$ cat src/rtl/uart_mem_transfer_ctrl.sv
// Block transfer sequencer between the UART word encoder/decoder and a single-port sync memory.
// Optional running checksum is enabled by defining UART_MEM_CHECKSUM_EN.
module uart_mem_transfer_ctrl #(
  parameter int WORD_SIZE  = 12,
  parameter int ADDR_WIDTH = 12
) (
  input  logic                  clk,
  input  logic                  rstN,
  input  logic                  loadStart,
  input  logic                  dumpStart,
  input  logic                  abort,
  input  logic [ADDR_WIDTH-1:0] lastAddr,
  input  logic                  rxDone,
  input  logic [WORD_SIZE-1:0]  dataToMem,
  input  logic                  txReady,
  output logic                  txStart,
  output logic [WORD_SIZE-1:0]  dataFromMem,
  output logic [ADDR_WIDTH-1:0] memAddr,
  input  logic [WORD_SIZE-1:0]  memRdData,
  output logic                  memWrEn,
  output logic [WORD_SIZE-1:0]  memWrData,
  output logic                  busy,
  output logic                  done,
  output logic [WORD_SIZE-1:0]  checksum
);

  typedef enum logic [3:0] {
    IDLE, LD_WAIT, LD_WRITE, DP_READ, DP_LATCH, DP_START, DP_ACK, DP_WAIT, DONE
  } state_t;

  state_t                state, state_nxt;
  logic [ADDR_WIDTH-1:0] addr, last_addr;
  logic                  at_last;
  logic                  start_req;
  logic                  advance;

  assign at_last   = (addr == last_addr);
  assign start_req = (state == IDLE) && (loadStart || dumpStart);
  // Step to the next word only when the current one is finished and more remain.
  assign advance   = !abort && !at_last &&
                     ((state == LD_WRITE) || ((state == DP_WAIT) && txReady));

  always_comb begin
    state_nxt = state;
    case (state)
      IDLE:     if (loadStart) state_nxt = LD_WAIT;
                else if (dumpStart) state_nxt = DP_READ;
      LD_WAIT:  if (rxDone) state_nxt = LD_WRITE;
      LD_WRITE: state_nxt = at_last ? DONE : LD_WAIT;
      DP_READ:  state_nxt = DP_LATCH;
      DP_LATCH: state_nxt = DP_START;
      DP_START: state_nxt = DP_ACK;
      DP_ACK:   state_nxt = DP_WAIT;
      DP_WAIT:  if (txReady) state_nxt = at_last ? DONE : DP_READ;
      DONE:     state_nxt = IDLE;
      default:  state_nxt = IDLE;
    endcase
    if (abort && (state != IDLE)) state_nxt = IDLE;
  end

  always_ff @(posedge clk) begin
    if (!rstN) state <= IDLE;
    else       state <= state_nxt;
  end

  always_ff @(posedge clk) begin
    if (!rstN) begin
      addr      <= '0;
      last_addr <= '0;
    end else if (start_req) begin
      addr      <= '0;
      last_addr <= lastAddr;
    end else if (advance) begin
      addr      <= addr + 1'b1;
    end
  end

  // Word handed to the encoder stays put until the next block read.
  always_ff @(posedge clk) begin
    if (!rstN)                 dataFromMem <= '0;
    else if (state == DP_LATCH) dataFromMem <= memRdData;
  end

`ifdef UART_MEM_CHECKSUM_EN
  logic [WORD_SIZE-1:0] sum;

  function automatic logic [WORD_SIZE-1:0] wrap_add(input logic [WORD_SIZE-1:0] a,
                                                    input logic [WORD_SIZE-1:0] b);
    return a + b;
  endfunction

  always_ff @(posedge clk) begin
    if (!rstN)                          sum <= '0;
    else if (start_req)                 sum <= '0;
    else if (!abort && state == LD_WRITE) sum <= wrap_add(sum, dataToMem);
    else if (!abort && state == DP_START) sum <= wrap_add(sum, dataFromMem);
  end

  assign checksum = sum;
`else
  assign checksum = '0;
`endif

  assign txStart   = (state == DP_START);
  assign memWrEn   = (state == LD_WRITE);
  assign memWrData = memWrEn ? dataToMem : '0;
  assign memAddr   = addr;
  assign busy      = (state != IDLE);
  assign done      = (state == DONE);

endmodule

$ cat config.mk
export PLATFORM = asap7
export DESIGN_NAME = uart_mem_transfer_ctrl
export DESIGN_NICKNAME = d
export VERILOG_FILES = /design/src/rtl/uart_mem_transfer_ctrl.sv
export SDC_FILE = /design/constraint.sdc
export NUM_CORES = 1
export LEC_CHECK = 0
export BUFFER_PORTS_ARGS = -buffer_cell BUFx2_ASAP7_75t_R
export CORE_MARGIN = 0.75
export CORE_UTILIZATION = 47
export CORNER = WC
export DETAILED_ROUTE_END_ITERATION = 10
export GPL_TIMING_DRIVEN = 1
export PLACE_DENSITY = 0.74
export SETUP_SLACK_MARGIN = 10.0
export SYNTH_ARGS = -nofsm -noshare
export SYNTH_HDL_FRONTEND = slang
export SYNTH_SLANG_ARGS = --single-unit
$ cat constraint.sdc
# times in ps, capacitances in fF
create_clock -name clk -period 420 [get_ports clk]
set_input_delay 42 -clock clk [delete_from_list [all_inputs] [get_ports clk]]
set_output_delay 42 -clock clk [all_outputs]
set_load 0.5 [all_outputs]
$ cat asap7_excerpts/config.mk
# Excerpt of asap7/config.mk
# A value set with ?= is a default, which the design's own settings replace.
export DONT_USE_CELLS          = *x1p*_ASAP7* *xp*_ASAP7*
export DONT_USE_CELLS          += SDF* ICG*
export PLACE_DENSITY ?= 0.60
export MIN_ROUTING_LAYER       ?= M2
export MIN_CLK_ROUTING_LAYER   ?= M4
export MAX_ROUTING_LAYER       ?= M7
$ cat asap7_excerpts/tech.lef
# Excerpt of asap7/lef/asap7_tech_1x_201209.lef
LAYER M1
  TYPE ROUTING ;
  DIRECTION VERTICAL ;
  PITCH 0.036 ;
  WIDTH 0.018 ;
END M1
LAYER M2
  TYPE ROUTING ;
  DIRECTION HORIZONTAL ;
  WIDTH 0.018 ;
  PITCH 0.045 0.036 ;
END M2
LAYER M3
  TYPE ROUTING ;
  DIRECTION VERTICAL ;
  PITCH 0.036 ;
  WIDTH 0.018 ;
END M3
LAYER M4
  TYPE ROUTING ;
  DIRECTION HORIZONTAL ;
  PITCH 0.048 ;
  WIDTH 0.024 ;
END M4
LAYER M5
  TYPE ROUTING ;
  DIRECTION VERTICAL ;
  PITCH 0.048 ;
  WIDTH 0.024 ;
END M5
LAYER M6
  TYPE ROUTING ;
  DIRECTION HORIZONTAL ;
  PITCH 0.064 ;
  WIDTH 0.032 ;
END M6
LAYER M7
  TYPE ROUTING ;
  DIRECTION VERTICAL ;
  PITCH 0.064 ;
  WIDTH 0.032 ;
  TYPE ROUTING ;
  DIRECTION VERTICAL ;
END M7
# Excerpt of asap7/lef/asap7sc7p5t_28_R_1x_220121a.lef
SITE asap7sc7p5t
  CLASS CORE ;
  SIZE 0.054 BY 0.270 ;
END asap7sc7p5t
$ cat asap7_excerpts/setRC.tcl
# Excerpt of asap7/setRC.tcl
# Resistance in kohm and capacitance in fF, per um of wire. Final timing uses extracted values instead.
set_layer_rc -layer M2 -resistance 4.62311E-02 -capacitance 1.84542E-01
set_layer_rc -layer M3 -resistance 3.63251E-02 -capacitance 1.53955E-01
set_layer_rc -layer M4 -resistance 2.03083E-02 -capacitance 1.89434E-01
set_layer_rc -layer M5 -resistance 1.93005E-02 -capacitance 1.71593E-01
set_layer_rc -layer M6 -resistance 1.18619E-02 -capacitance 1.76146E-01
set_layer_rc -layer M7 -resistance 1.25311E-02 -capacitance 1.47030E-01
set_wire_rc -signal -resistance 3.23151E-02 -capacitance 1.73323E-01
set_wire_rc -clock -resistance 5.13971E-02 -capacitance 1.44549E-01
$ cat asap7_excerpts/cells.lib
/* Excerpt of the cell library that the flow read, with its values unchanged. Cells: for some kinds
   of gate, the type with the most total area after synthesis of run 1. Some cells of the worst
   setup path after synthesis of run 1 are included. Some of that path's arcs have their delay
   table, with only the index points near the path's slews and loads. Of an arc's conditions, only
   those that set its delay on the path are kept. All files have the units and conditions of the
   first. Everything else is left out. */
/* asap7/lib/NLDM/asap7sc7p5t_INVBUF_RVT_SS_nldm_220122.lib.gz */
library (asap7sc7p5t_INVBUF_RVT_SS_nldm_211120) {
  delay_model : table_lookup;
  capacitive_load_unit (1,ff);
  leakage_power_unit : "1pW";
  time_unit : "1ps";
  voltage_unit : "1V";
  nom_temperature : 100;
  nom_voltage : 0.63;
  operating_conditions (PVT_0P63V_100C) {
    process : 1;
    temperature : 100;
    voltage : 0.63;
  }
  cell (BUFx2_ASAP7_75t_R) {
    area : 0.0729;
    leakage_power () {
      value : 1885.9;
    }
    pin (Y) {
      direction : output;
      function : "A";
      max_capacitance : 92.16;
    }
    pin (A) {
      direction : input;
      capacitance : 0.5065;
      rise_capacitance : 0.5065;
      fall_capacitance : 0.506375;
    }
  }
}
/* asap7/lib/NLDM/asap7sc7p5t_OA_RVT_SS_nldm_211120.lib.gz */
library (asap7sc7p5t_OA_RVT_SS_nldm_211120) {
  lu_table_template (delay_template_7x7_x1) {
    variable_1 : input_net_transition;
    variable_2 : total_output_net_capacitance;
  }
  cell (OA211x2_ASAP7_75t_R) {
    area : 0.11664;
    leakage_power () {
      value : 2244.72;
    }
    pin (Y) {
      direction : output;
      function : "(A1 * B * C) + (A2 * B * C)";
      max_capacitance : 92.16;
    }
    pin (A1) {
      direction : input;
      capacitance : 0.452518;
      rise_capacitance : 0.450054;
      fall_capacitance : 0.452518;
    }
    pin (A2) {
      direction : input;
      capacitance : 0.481403;
      rise_capacitance : 0.481403;
      fall_capacitance : 0.480953;
    }
    pin (B) {
      direction : input;
      capacitance : 0.364942;
      rise_capacitance : 0.364942;
      fall_capacitance : 0.359935;
    }
    pin (C) {
      direction : input;
      capacitance : 0.375156;
      rise_capacitance : 0.375156;
      fall_capacitance : 0.368269;
    }
  }
  cell (OAI21x1_ASAP7_75t_R) {
    area : 0.11664;
    pin (Y) {
      direction : output;
      function : "(!A1 * !A2) + (!B)";
      max_capacitance : 46.08;
      timing () {
        related_pin : "B";
        timing_sense : negative_unate;
        timing_type : combinational;
        when : "(!A1 * A2)";
        cell_rise (delay_template_7x7_x1) {
          index_1 ("20, 40");
          index_2 ("0.72, 1.44, 2.88");
          values ( \
            "13.127, 16.0985, 20.9088", \
            "17.3281, 21.4782, 27.9025" \
          );
        }
      }
    }
    pin (A1) {
      direction : input;
      capacitance : 1.02824;
      rise_capacitance : 1.02824;
      fall_capacitance : 1.01848;
    }
    pin (A2) {
      direction : input;
      capacitance : 0.874367;
      rise_capacitance : 0.874367;
      fall_capacitance : 0.872499;
    }
    pin (B) {
      direction : input;
      capacitance : 1.16756;
      rise_capacitance : 1.16664;
      fall_capacitance : 1.16756;
    }
  }
}
/* asap7/lib/NLDM/asap7sc7p5t_SEQ_RVT_SS_nldm_220123.lib */
library (asap7sc7p5t_SEQ_RVT_SS_nldm_220123) {
  lu_table_template (delay_template_7x7) {
    variable_1 : input_net_transition;
    variable_2 : total_output_net_capacitance;
  }
  cell (DFFHQNx1_ASAP7_75t_R) {
    area : 0.2916;
    leakage_power () {
      value : 3148.24;
    }
    pin (QN) {
      direction : output;
      function : "IQN";
      max_capacitance : 46.08;
      timing () {
        related_pin : "CLK";
        timing_sense : non_unate;
        timing_type : rising_edge;
        cell_fall (delay_template_7x7) {
          index_1 ("5, 10, 20");
          index_2 ("2.88, 5.76");
          values ( \
            "90.3294, 109.369", \
            "92.1511, 111.196", \
            "95.7604, 114.813" \
          );
        }
      }
    }
    pin (CLK) {
      direction : input;
      capacitance : 0.446638;
      rise_capacitance : 0.446567;
      fall_capacitance : 0.446638;
    }
    pin (D) {
      direction : input;
      capacitance : 0.524726;
      rise_capacitance : 0.524726;
      fall_capacitance : 0.518657;
    }
    ff (IQN,IQNN) {
      clocked_on : "CLK";
      next_state : "!D";
    }
  }
}
/* asap7/lib/NLDM/asap7sc7p5t_SIMPLE_RVT_SS_nldm_211120.lib.gz */
library (asap7sc7p5t_SIMPLE_RVT_SS_nldm_211120) {
  lu_table_template (delay_template_7x7_x1) {
    variable_1 : input_net_transition;
    variable_2 : total_output_net_capacitance;
  }
  cell (NAND2x1_ASAP7_75t_R) {
    area : 0.08748;
    leakage_power () {
      value : 1019.9;
    }
    pin (Y) {
      direction : output;
      function : "(!A) + (!B)";
      max_capacitance : 46.08;
    }
    pin (A) {
      direction : input;
      capacitance : 0.924899;
      rise_capacitance : 0.924899;
      fall_capacitance : 0.89242;
    }
    pin (B) {
      direction : input;
      capacitance : 0.924444;
      rise_capacitance : 0.924352;
      fall_capacitance : 0.924444;
    }
  }
  cell (OR4x1_ASAP7_75t_R) {
    area : 0.10206;
    pin (Y) {
      direction : output;
      function : "(A) + (B) + (C) + (D)";
      max_capacitance : 46.08;
      timing () {
        related_pin : "B";
        timing_sense : positive_unate;
        timing_type : combinational;
        cell_fall (delay_template_7x7_x1) {
          index_1 ("40, 80");
          index_2 ("1.44, 2.88");
          values ( \
            "66.5584, 76.6712", \
            "74.5163, 84.7357" \
          );
        }
      }
      timing () {
        related_pin : "D";
        timing_sense : positive_unate;
        timing_type : combinational;
        cell_fall (delay_template_7x7_x1) {
          index_1 ("20, 40, 80");
          index_2 ("0.72, 1.44");
          values ( \
            "59.705, 66.0229", \
            "62.8918, 69.2171", \
            "68.3739, 74.7798" \
          );
        }
      }
    }
    pin (A) {
      direction : input;
      capacitance : 0.553988;
      rise_capacitance : 0.553988;
      fall_capacitance : 0.55117;
    }
    pin (B) {
      direction : input;
      capacitance : 0.50988;
      rise_capacitance : 0.503481;
      fall_capacitance : 0.50988;
    }
    pin (C) {
      direction : input;
      capacitance : 0.505853;
      rise_capacitance : 0.497947;
      fall_capacitance : 0.505853;
    }
    pin (D) {
      direction : input;
      capacitance : 0.524946;
      rise_capacitance : 0.515291;
      fall_capacitance : 0.524946;
    }
  }
  cell (OR4x2_ASAP7_75t_R) {
    area : 0.11664;
    pin (Y) {
      direction : output;
      function : "(A) + (B) + (C) + (D)";
      max_capacitance : 92.16;
      timing () {
        related_pin : "D";
        timing_sense : positive_unate;
        timing_type : combinational;
        cell_fall (delay_template_7x7_x1) {
          index_1 ("20, 40");
          index_2 ("2.88, 5.76");
          values ( \
            "80.8113, 92.2387", \
            "83.9316, 95.3649" \
          );
        }
      }
    }
    pin (A) {
      direction : input;
      capacitance : 0.552405;
      rise_capacitance : 0.552405;
      fall_capacitance : 0.549539;
    }
    pin (B) {
      direction : input;
      capacitance : 0.507768;
      rise_capacitance : 0.502004;
      fall_capacitance : 0.507768;
    }
    pin (C) {
      direction : input;
      capacitance : 0.505396;
      rise_capacitance : 0.498599;
      fall_capacitance : 0.505396;
    }
    pin (D) {
      direction : input;
      capacitance : 0.523285;
      rise_capacitance : 0.51394;
      fall_capacitance : 0.523285;
    }
  }
  cell (OR5x2_ASAP7_75t_R) {
    area : 0.13122;
    pin (Y) {
      direction : output;
      function : "(A) + (B) + (C) + (D) + (E)";
      max_capacitance : 92.16;
      timing () {
        related_pin : "E";
        timing_sense : positive_unate;
        timing_type : combinational;
        cell_fall (delay_template_7x7_x1) {
          index_1 ("40, 80, 160");
          index_2 ("1.44, 2.88");
          values ( \
            "92.9012, 101.055", \
            "98.0147, 106.168", \
            "105.283, 113.643" \
          );
        }
      }
    }
    pin (A) {
      direction : input;
      capacitance : 0.482378;
      rise_capacitance : 0.482378;
      fall_capacitance : 0.475361;
    }
    pin (B) {
      direction : input;
      capacitance : 0.432073;
      rise_capacitance : 0.428502;
      fall_capacitance : 0.432073;
    }
    pin (C) {
      direction : input;
      capacitance : 0.430421;
      rise_capacitance : 0.424835;
      fall_capacitance : 0.430421;
    }
    pin (D) {
      direction : input;
      capacitance : 0.432765;
      rise_capacitance : 0.425255;
      fall_capacitance : 0.432765;
    }
    pin (E) {
      direction : input;
      capacitance : 0.470521;
      rise_capacitance : 0.460639;
      fall_capacitance : 0.470521;
    }
  }
}
== Word-level counts from Yosys, hierarchy flattened ==
Cells that the tools add are included.
Storage, ports and cells
  flip-flop bits (word level): 40
  output and inout bits: 52
  input bits: 43
  logic and storage cells: 40
Cells by class
  muxes and demuxes: 8
  bitwise gates (word level): 1
  add/subtract/negate cells: 1
  equal/unequal tests: 12
  reductions and logical operators: 14
Operators with widths (number)
  4-bit one-hot mux with 8 select lines: 1
  4-bit two-way mux: 6
  4-bit by 3-bit equality test with 1-bit output, second input constant: 4
  12-bit by 1-bit adder with 12-bit output, second input constant: 1
  12-bit equality test: 1
  12-bit two-way mux: 1
  4-bit by 2-bit equality test with 1-bit output, second input constant: 2
  1-bit logical AND: 5
  4-bit by 1-bit equality test with 1-bit output, second input constant: 1
  4-bit equality test, second input constant: 1
  4-bit zero test: 1
  2-bit inequality test, second input constant: 2
  4-bit nonzero test: 1
  2-bit OR reduction: 2
  3-bit inequality test, second input constant: 1
  3-bit AND reduction: 1
  1-bit zero test: 2
  1-bit logical OR: 2
  1-bit inverter: 1

== Longest topological paths before layout ==
Gate-level depths: netlist of run 1.
  depth in word-level cells: 4
  mapped depth: 8
  depth with buffers taken out: 5

== Worst setup path after synthesis of run 1 ==
No wires, ideal clock.
  path type: register -> register
  start: register addr[1] (netlist: memAddr[1])
  end: register addr[8] (netlist: memAddr[8])
  stages on the path, launching flop included: 6
  data required time: 390.0 ps
  library setup time: 30.0 ps
  path slack: -44.3 ps
  data arrival time: 434.4 ps
  clock period less this slack: 464.3 ps
  cell sequence: DFFHQNx1 -> OR4x1 -> OR4x1 -> OR4x2 -> OR5x2 -> OAI21x1
Between the ends
  cells in the longest elaborated chain, start to end: 4
  elaborated cells between the ends (all ways): 5
  classes of those cells: 1 x add/sub; 1 x eq/ne; 3 x reduce/logical
RTL lines
  start: declaration: RTL line 32  | logic [ADDR_WIDTH-1:0] addr, last_addr;
  start signal: assignment: RTL line 74  | addr <= addr + 1'b1;
  branches (longest 4 deep; another with 12-bit by 1-bit adder with 12-bit output)
Several ways; the timed one is not identified.
A chain may end at the register's enable or synchronous reset.

== Worst setup path after layout of run 1 ==
  start: register addr[1] (netlist: memAddr[1])
  end: register state[0]
Between the ends
  cells in the longest elaborated chain, start to end: 4
  elaborated cells between the ends (all ways): 5
  classes of those cells: 1 x eq/ne; 4 x mux
RTL lines
  12-bit equality test *: RTL line 37  | assign at_last = (addr == last_addr);
  4-bit two-way mux (2 in a row): RTL line 54  | DP_WAIT: if (txReady) state_nxt = at_last ? DONE : DP_READ;
  4-bit one-hot mux with 8 select lines *: RTL line 45  | case (state)
  end signal: assignment: RTL line 63  | else state <= state_nxt;
  end: declaration: RTL line 31  | state_t state, state_nxt;
Mark *: on every way between the ends. The rest lies on a longest branch, timed or not. The select of a mux whose other input is x is not followed.

== The excerpt's cells in the synthesized netlist of run 1 ==
Instances and area
  DFFHQNx1: number 40, area 11.664 um^2
  BUFx2: number 48, area 3.499 um^2
  OA211x2: number 27, area 3.149 um^2
  NAND2x1: number 29, area 2.537 um^2
  OR4x1: number 9, area 0.919 um^2
  OAI21x1: number 3, area 0.350 um^2
  OR5x2: number 2, area 0.262 um^2
  OR4x2: number 2, area 0.233 um^2
  other types (26): number 139, area 13.676 um^2
  total: number 299, area 36.290 um^2

== Cell delays on the worst setup path before layout of run 1 ==
No wires, ideal clock.
Start of the path
  path type: register -> register
  clock arrival at the launching flip-flop: 0.0 ps
Arcs
  DFFHQNx1: pins CLK to QN, transitions rise to fall, slew at the input 0.0 ps, fanout 7, load capacitance 4.38 fF, cell delay 98.4 ps, arrival at the output 98.4 ps
  OR4x1: pins B to Y, transitions fall to fall, slew at the input 68.8 ps, fanout 4, load capacitance 2.50 fF, cell delay 79.8 ps, arrival at the output 178.2 ps
  OR4x1: pins D to Y, transitions fall to fall, slew at the input 41.2 ps, fanout 1, load capacitance 0.52 fF, cell delay 61.3 ps, arrival at the output 239.5 ps
  OR4x2: pins D to Y, transitions fall to fall, slew at the input 21.4 ps, fanout 7, load capacitance 4.72 fF, cell delay 88.3 ps, arrival at the output 327.9 ps
  OR5x2: pins E to Y, transitions fall to fall, slew at the input 45.5 ps, fanout 1, load capacitance 1.17 fF, cell delay 92.1 ps, arrival at the output 419.9 ps
  OAI21x1: pins B to Y, transitions fall to rise, slew at the input 30.9 ps, fanout 1, load capacitance 0.52 fF, cell delay 14.4 ps, arrival at the output 434.4 ps
End of the path
  data arrival time: 434.4 ps
  data required time: 390.0 ps
  path slack: -44.3 ps

==> results of run 1 <==
## logic make-up (layout without fill, tap and decap cells)
logic type             count (synthesis)  count (layout)  synth area share (%)
buffers and inverters                 89             188                 16.23
XOR/XNOR                              14              14                 6.187
AND/OR/NAND/NOR                      104             105                 28.16
AO/OA/AOI/OAI                         51              51                 17.16
flip-flops                            40              40                 32.14
other                                  1              12                0.1205
## what timing repair did
action / CTS / global route
hold buffers: 3 / 18
endpoints found under the hold margin: 3 / 18
pin swaps: 10 / 10
gates resized for setup: 8 / 15
endpoints found under the setup margin: 20 / 28
setup buffers: 4 / 6
cloned: 0 / 2
## cell usage after synthesis (2+ instances only)
cell       n  area, sq um
AO31x2     2       0.4666
NOR3x1     6       0.9623
AND3x1    11       0.9623
DFFHQNx1  40        11.66
NOR2x1     5       0.4374
OR5x2      2       0.2624
OA31x2     3       0.6561
OA21x2     4       0.4082
OR4x2      2       0.2333
INVx1     33        1.443
XOR2x2    12        1.925
AND2x2    14        1.225
OA211x2   27        3.149
OR4x1      9       0.9185
OAI21x1    3       0.3499
OR2x2      2       0.1750
BUFx6f     4       0.5832
NAND2x1   29        2.537
BUFx2     48        3.499
AND4x1     5       0.5103
OR3x1      9       0.7873
XNOR2x2    2       0.3208
AO21x1     9       0.7873
AND5x1     8       0.9331
## worst max path at each step
| stage | endpoint | slack (ps) | cells past startpoint |
|---|---|---|---|
| after floorplan | memAddr[8]$_SDFFE_PP0P_ | -30 | 6 |
| after global placement | memAddr[8]$_SDFFE_PP0P_ | -0.6 | 5 |
| after detailed placement | memAddr[8]$_SDFFE_PP0P_ | -4 | 5 |
| after CTS | memAddr[11]$_SDFFE_PP0P_ | -6 | 5 |
| after global routing | memAddr[8]$_SDFFE_PP0P_ | -16 | 5 |
| final | state[0]$_SDFFE_PP0P_ | -7 | 7 |
## layout by cell type, fill, tap and decap left out, types with 2 or more instances in the layout
cell / count
BUFx2: 135
NAND2x1: 28
OAI21x1: 3
OA211x2: 27
OA21x2: 4
AND3x1: 8
BUFx3: 13
AND5x1: 8
OA31x2: 3
DFFHQNx1: 40
AO31x2: 2
INVx1: 32
AND2x2: 13
AO21x1: 9
NOR2x1: 5
BUFx6f: 3
INVx2: 2
OR2x2: 2
NOR3x1: 6
OR4x1: 9
OR3x1: 9
OR5x2: 2
AND3x4: 4
OR4x2: 2
XOR2x2: 12
XNOR2x2: 2
AND4x1: 5
TIELOx1: 12
## area by class of cell
type	instances	area share (%)
repair buffers	146	23.74
flip-flops and latches	40	24.95
clock buffers	7	1.372
well taps	64	3.993
multi-input cells	170	41.42
inverters	34	3.244
clock inverters	1	0.1560
tie cells	12	1.123
## flip-flops by register name, summed over array words and instances (netlist names)
| name | cells |
|---|---|
| dataFromMem | 12 |
| last_addr | 12 |
| memAddr | 12 |
| state | 4 |
## critical path: stages, from the launching register on
cell and delay [ps]:
DFFHQNx1 99, BUFx3 38, XOR2x2 39, OR4x1 63
OR3x1 59, BUFx6f 38, OA211x2 50, OA31x2 38
## per-layer routing
| metal | vias to the layer above | global-route usage [%] | part of all wire (%) | wire length, microns |
|---|---|---|---|---|
| M1 | 1194 | - | - | - |
| M2 | 1480 | 18.10 | 38 | 280 |
| M3 | 201 | 15.98 | 48 | 355 |
| M4 | 47 | 3.483 | 11 | 78 |
| M5 | 0 | 3.164 | 3.6 | 27 |
| M6 | 0 | 0 | 0 | 0 |
| M7 | - | 0 | 0 | 0 |
## where the power goes
group          internal [mW]  switching, mW
clock network         0.0200         0.0290
registers              0.111        0.00995
logic                 0.0795         0.0660
total                  0.211          0.105
==> reports/metrics.cfg, run 1 <==
[status]
status = finished, violations left
violations = setup timing

[worst_setup_path]
r2r-start = memAddr[1]$_SDFFE_PP0P_
crit_start = memAddr[1]$_SDFFE_PP0P_
timing.rr.end = state[0]$_SDFFE_PP0P_
cp.arrival_ps = 506
required_ps = 499
cp-start-kind = flop
worst-setup-path-type = flop to flop
reg2reg_setup_slack_ps = -7
end_kind = flop
r2r_cells = 7
crit_fanout = 7

[global_routing]
grt_max_degree = 25
grt_usage_pct = 8.337
grt_pass1_wl_mm = 1.188
grt_pass1_vias = 2740
overflow = 0

[sta]
setup_ws_ps = -6.857
maxSlewViolCount = 0
timing.fmax_ghz = 2.343
min_period_ps = 426.9
hold_slack_ps = 5.899
tns_ps = -21.41
hold_violations = 0
finalSetupViolations = 4
fin_skew_ps = 10.89
tightest_slew_ps = 76.84
rsz0062_at_grt = yes
max-slew-margin-rel_pct = 75.99
timing.final.crit_share_pct = 101.6

[cts]
clockBufferDepth = 2
cts-root-buf = BUFx2
ctsHtreeMaxLevel = 2
cts_tree = done
clk_latency_ps = 82
path_clk_slew_ps = 59
cts.sinks = 40
cts_buffers = 5

[place]
post_dp_cell_area_sq_um = 42.70
place_congestion = 0.5512
place_ws_ps = -3.866
dp.cells = 433
portBuffers = 82
dp_hpwl_microns = 561.3

[cells_and_area]
syn2layout_area_growth_pct = 28.81
fin_area_sq_um = 46.74
postLayoutCoreUtil_pct = 61.84
num-fill-cells = 403
diodes = 0
instances_no_fill = 474
nets = 452
multi_input_area_sq_um = 19.36
drive_gt1_share_pct = 56.34
ff_latch_area_sq_um = 11.66

[synth]
synth.avg_cell_area_sq_um = 0.1214
synth_warnings = 1
ys_seq_area_share_pct = 32.14
synth_ff_type = DFFHQNx1
synthArstFlopShare_pct = 0
synth_cell_types = 34
ys_ff_latch = 40
synthCells = 299
synthesis.area_sq_um = 36.29

[routing]
vias = 2922
drt_iter0_drc = 78
first_pass_iters = 3
viasPerCell = 6.165
drt-total-wl_microns = 741
route.detailed.drc = 0
wl_per_cell_microns = 1.563
ant_nets = 0

[floorplanning]
die_y_microns = 10.29
fp.coreArea_sq_um = 75.58
rows = 32
dieArea_sq_um = 105.8
fp.dieW_microns = 10.29
io_pins = 95
initial_utilization_pct = 48.01

[pwr]
p_per_area_nw_per_um2 = 6771
power_uw = 316.5
p_leak_nw = 635.4
ir_drop_mv = 1.930

[worst_hold_path]
min_path_type = input pin to flop
hold_depth = 2
min-delay-start = lastAddr[0]
min_to = last_addr[0]$_SDFFE_PN0P_

[flow_run]
maxCapViolCount = 0

Note: power is estimated with default switching activity, not from simulation.
==> run 2: changes to the inputs <==
==> constraint.sdc (replaced) <==
# times in ps, capacitances in fF
create_clock -name clk -period 420 [get_ports clk]
set_input_delay 105 -clock clk [delete_from_list [all_inputs] [get_ports clk]]
set_output_delay 105 -clock clk [all_outputs]
set_load 0.5 [all_outputs]
==> run 2 against run 1 <==
Against the previous run:
- critical endpoint is now memWrData[10]
- fmax down 4.6%
- total power grew 4.6%
- the run still ends with setup timing unresolved
- via count is 1.7% higher
- combinational power up 12%
- design area grew 0.56%
- critical path depth down 3
==> reports/metrics.cfg, run 2 (synthesized netlist as in run 1, its figures left out) <==
[status]
status = finished, violations left
violations = setup timing

[worst_setup_path]
crit_fanout = 7
timing.rr.end = memAddr[6]$_SDFFE_PP0P_
r2r_cells = 7
worst-setup-path-type = flop to primary output
cp.arrival_ps = 342
reg2reg_setup_slack_ps = -6
required_ps = 315
r2r-start = memAddr[1]$_SDFFE_PP0P_
path_common_cell = AND2x2
cp_cell_sequence = AND2x2, AND3x4, AND2x2, BUFx2
end_kind = primary output
cp_slowest_cell = DFFHQNx1
max_stage_delay_ps = 106
cp-start-kind = flop

[cts]
cts-root-buf = BUFx2
path_clk_slew_ps = 56
clk_latency_ps = 79
ctsHtreeMaxLevel = 2
cts.sinks = 40
cts_tree = done
ctsHoldBuffers = 0
clockBufferDepth = 2
cts_buffers = 5

[cells_and_area]
syn2layout_area_growth_pct = 29.53
multi_input_area_sq_um = 19.33
nets = 448
final_cell_mix = BUFx2 (121), DFFHQNx1 (40), INVx1 (29)
ff_latch_area_sq_um = 11.66
num-fill-cells = 425
postLayoutCoreUtil_pct = 62.19
instances_no_fill = 469
drive_gt1_share_pct = 56.79
diodes = 0
final_common_cell = BUFx2

[pwr]
ir_drop_mv = 1.990
p_leak_nw = 663.4
p_per_area_nw_per_um2 = 7045

[sta]
maxSlewViolCount = 0
tightest_slew_ps = 102.9
setup_ws_ps = -27.47
timing.fmax_ghz = 2.235
hold_violations = 0
rsz0062_at_grt = yes
fin_skew_ps = 7.926
max-slew-margin-rel_pct = 67.83
finalSetupViolations = 21
tns_ps = -371.9
min_period_ps = 447.5
timing.final.crit_share_pct = 106.5

[routing]
route.detailed.drc = 0
drt-total-wl_microns = 785
wl_per_cell_microns = 1.674
viasPerCell = 6.337
first_pass_iters = 3
vias = 2972
ant_nets = 0
drt_iter0_drc = 60

[place]
dp.cells = 434
dp_hpwl_microns = 553.4
portBuffers = 82
place_congestion = 0.5556

[floorplanning]
io_pins = 95
die_y_microns = 10.29
dieArea_sq_um = 105.8
initial_utilization_pct = 48.01
fp.dieW_microns = 10.29
rows = 32
fp.coreArea_sq_um = 75.58

[global_routing]
grt_pass1_vias = 2825
grt_pass1_wl_mm = 1.261
grt_max_degree = 25
grt_usage_pct = 8.944
overflow = 0

[worst_hold_path]
min-delay-start = lastAddr[4]
hold_depth = 2
min_to = last_addr[4]$_SDFFE_PN0P_
min_path_type = input pin to flop

[flow_run]
maxCapViolCount = 0

[run 2: layout make-up]
class,count,area share (%)
Sequential cell,40,24.81
Timing Repair Buffer,142,24.22
Tie cell,12,1.117
Multi-Input combinational cell,170,41.13
Clock buffer,7,1.365
Tap cell,64,3.970
Inverter,34,3.381
[run 2: layer usage]
layer | share of wire [%] | global-route usage, % | up-vias | wire length, microns
M3 | 49 | 17.80 | 235 | 381
M5 | 5.1 | 3.516 | 0 | 40
M7 | 0 | 0 | - | 0
M1 | - | - | 1185 | -
M4 | 11 | 3.670 | 55 | 89
M2 | 35 | 18.59 | 1497 | 274
M6 | 0 | 0 | 0 | 0
[run 2: where the power goes]
group,total [mW],switching (mW),internal (mW)
sequential,0.122,0.0106,0.111
combinational,0.163,0.0701,0.0919
clock,0.0465,0.0273,0.0191
total,0.331,0.108,0.222
[run 2: stage by stage]
| stage | hold WS, ps | total power, mW | setup slack (ps) | cell area (sq um) |
|---|---|---|---|---|
| after global routing | 58.76 | 0.3427 | -42.59 | 47.01 |
| after detailed placement | 117.0 | 0.2577 | -5.940 | 42.84 |
| after global placement | 116.8 | 0.2568 | -2.379 | 42.84 |
| final | 65.81 | 0.3311 | -27.47 | 47.01 |
| after floorplan | 97.20 | 0.2431 | -30.34 | 36.87 |
| after CTS | 63.75 | 0.3216 | -33.97 | 45.87 |
[run 2: worst max-delay path, delay by kind of cell (launching register included)]
family / cells / cell delay (ps)
flip-flops: 1 / 106
AND/OR/NAND/NOR: 3 / 129
buffers and inverters: 1 / 28
[run 2: worst max-delay path by stage]
stage	cells past startpoint	start	slack, ps	endpoint
floorplan	6	memAddr[0]$_SDFFE_PP0P_	-30	memAddr[8]$_SDFFE_PP0P_
global placement	5	memAddr[1]$_SDFFE_PP0P_	-2	memAddr[8]$_SDFFE_PP0P_
detailed placement	5	memAddr[1]$_SDFFE_PP0P_	-6	memAddr[8]$_SDFFE_PP0P_
CTS	4	state[0]$_SDFFE_PP0P_	-34	memWrData[3]
global route	4	state[3]$_SDFFE_PP0P_	-43	memWrData[3]
finish	4	state[3]$_SDFFE_PP0P_	-27	memWrData[10]
[run 2: timing repair]
action,4_1_cts,5_1_grt
resized for setup,32,10
setup endpoints to repair,21,45
gates cloned,2,1
setup buffers,17,9
pin swaps,15,17
endpoints found under the hold margin,0,0
==> run 3: changes to the inputs <==
--- a/config.mk
+++ b/config.mk
@@ -7,11 +7,11 @@
 export LEC_CHECK = 0
 export BUFFER_PORTS_ARGS = -buffer_cell BUFx2_ASAP7_75t_R
 export CORE_MARGIN = 0.75
-export CORE_UTILIZATION = 47
+export CORE_UTILIZATION = 52
 export CORNER = WC
 export DETAILED_ROUTE_END_ITERATION = 10
 export GPL_TIMING_DRIVEN = 1
-export PLACE_DENSITY = 0.74
+export PLACE_DENSITY = 0.78
 export SETUP_SLACK_MARGIN = 10.0
 export SYNTH_ARGS = -nofsm -noshare
 export SYNTH_HDL_FRONTEND = slang
==> constraint.sdc (replaced) <==
# times in ps, capacitances in fF
create_clock -name clk -period 510 [get_ports clk]
set_input_delay 127.5 -clock clk [delete_from_list [all_inputs] [get_ports clk]]
set_output_delay 127.5 -clock clk [all_outputs]
set_load 0.5 [all_outputs]
==> run 3 against run 2 <==
Against the previous run:
- the run now ends clean
- setup slack improved by 51 ps
- via count fell by 8.1%
- register-to-register slack improved by 43 ps
- non-clock buffer count fell by 42
- core utilization rose by 0.47 points
- routed wire length fell by 13%
- total power fell by 27%
- flip-flop and latch count did not move
- largest power group unchanged
==> reports/metrics.cfg, run 3 (synthesized netlist as in run 1, its figures left out) <==
[status]
status = completed

[routing]
drt-m2-wl_microns = 251
ant_nets = 0
wl_per_cell_microns = 1.619
vias = 2731
drt_iter0_drc = 61
route.detailed.drc = 0
viasPerCell = 6.456
wl_m4_microns = 69
first_pass_iters = 2
drt-total-wl_microns = 685
wl_m3_microns = 314

[cts]
cts.sinks = 40
clockBufferDepth = 2
ctsHtreeMaxLevel = 2
ctsHoldBuffers = 0
cts_buffers = 5
cts_tree = done
clk_latency_ps = 79
cts-root-buf = BUFx2
path_clk_slew_ps = 55

[cells_and_area]
drive_gt1_share_pct = 49.86
nets = 405
instances_no_fill = 423
final_cell_mix = BUFx2 (105), DFFHQNx1 (40), INVx1 (32)
num-fill-cells = 362
final_common_cell = BUFx2
diodes = 0
fin_area_sq_um = 42.21
syn2layout_area_growth_pct = 16.31

[pwr]
ir_drop_mv = 1.367
p_per_area_nw_per_um2 = 5737
power_uw = 242.2
p_leak_nw = 543.6

[worst_hold_path]
min_path_type = input pin to flop
hold_depth = 2

[worst_setup_path]
path_common_cell = BUFx2
cp_cell_sequence = BUFx2, INVx1, AND4x1, BUFx2
r2r_cells = 5
required_ps = 383
cp_slowest_cell = DFFHQNx1
crit_fanout = 11
cp-start-kind = flop
crit_buf_inv = 3
worst-setup-path-type = flop to primary output
crit_family = buffers and inverters
max_stage_delay_ps = 100
reg2reg_setup_slack_ps = 37
end_kind = primary output
cp.arrival_ps = 359
worstSetupPathDepth = 4

[place]
dp_hpwl_microns = 535.6
dp.cells = 409
post_dp_cell_area_sq_um = 41.00
portBuffers = 82
place_congestion = 0.5360

[sta]
timing.final.crit_share_pct = 95.32
min_period_ps = 486.2
maxSlewViolCount = 0
tightest_slew_ps = 158.1
hold_slack_ps = 88.92
hold_violations = 0
max-slew-margin-rel_pct = 50.60
finalSetupViolations = 0
rsz0062_at_grt = no
timing.fmax_ghz = 2.057
tns_ps = 0
fin_skew_ps = 7.584

[floorplanning]
io_pins = 95
die_y_microns = 9.853
rows = 30
dieArea_sq_um = 97.08
fp.coreArea_sq_um = 67.36
fp.dieW_microns = 9.853
initial_utilization_pct = 53.87

[global_routing]
overflow = 0
grt_pass1_vias = 2618
grt_max_degree = 27
grt_usage_pct = 8.545
grt_pass1_wl_mm = 1.110

[flow_run]
maxCapViolCount = 0

run 3: cell types whose count changed in the layout (fill, tap and decap cells not counted), sizes merged:
cell / previous run / this run
BUF: 149 / 108
AND3: 12 / 11
run 3: metal layers:
metal	vias to the layer above	part of all wire, %	GRT usage (%)
M1	1098	-	-
M2	1358	37	18.74
M3	210	46	16.29
M4	65	10	2.707
M5	0	7.2	4.003
M6	0	0	0
M7	-	0	0
run 3: timing repair:
item                       in CTS  in global routing
hold endpoints to repair        0                  0
setup buffers                   0                  6
gates resized for setup         1                  3
setup endpoints to repair      12                 14
run 3: final timing paths:
kind                       startpoint                   endpoint
max             state[3]$_SDFFE_PP0P_                       done
max reg2reg   memAddr[3]$_SDFFE_PP0P_   memAddr[11]$_SDFFE_PP0P_
min reg2reg  memAddr[10]$_SDFFE_PP0P_   memAddr[10]$_SDFFE_PP0P_
min                       lastAddr[2]  last_addr[2]$_SDFFE_PN0P_
run 3: power breakdown:
group	switching [mW]	total (mW)	internal, mW
Clock	0.0228	0.0364	0.0136
Sequential	0.00844	0.100	0.0917
Combinational	0.0498	0.106	0.0553
run 3: cell type report:
| type | instances | area, sq um | share of cell area [%] |
|---|---|---|---|
| repair buffers | 100 | 7.319 | 17.34 |
| flip-flops and latches | 40 | 11.66 | 27.63 |
| multi-input cells | 169 | 18.81 | 44.56 |
| clock buffers | 8 | 0.6269 | 1.485 |
| well taps | 60 | 1.750 | 4.145 |
| tie cells | 12 | 0.5249 | 1.244 |
| inverters | 34 | 1.516 | 3.592 |
run 3: per-stage QoR:
stage / worst slack [ps] / utilization (%)
2_1_floorplan: 45.66 / -
3_3_place_gp: 51.08 / 60.87
3_5_place_dp: 47.81 / 60.87
4_1_cts: 11.24 / 61.82
5_1_grt: 9.691 / 62.66
6_report: 23.85 / 62.66
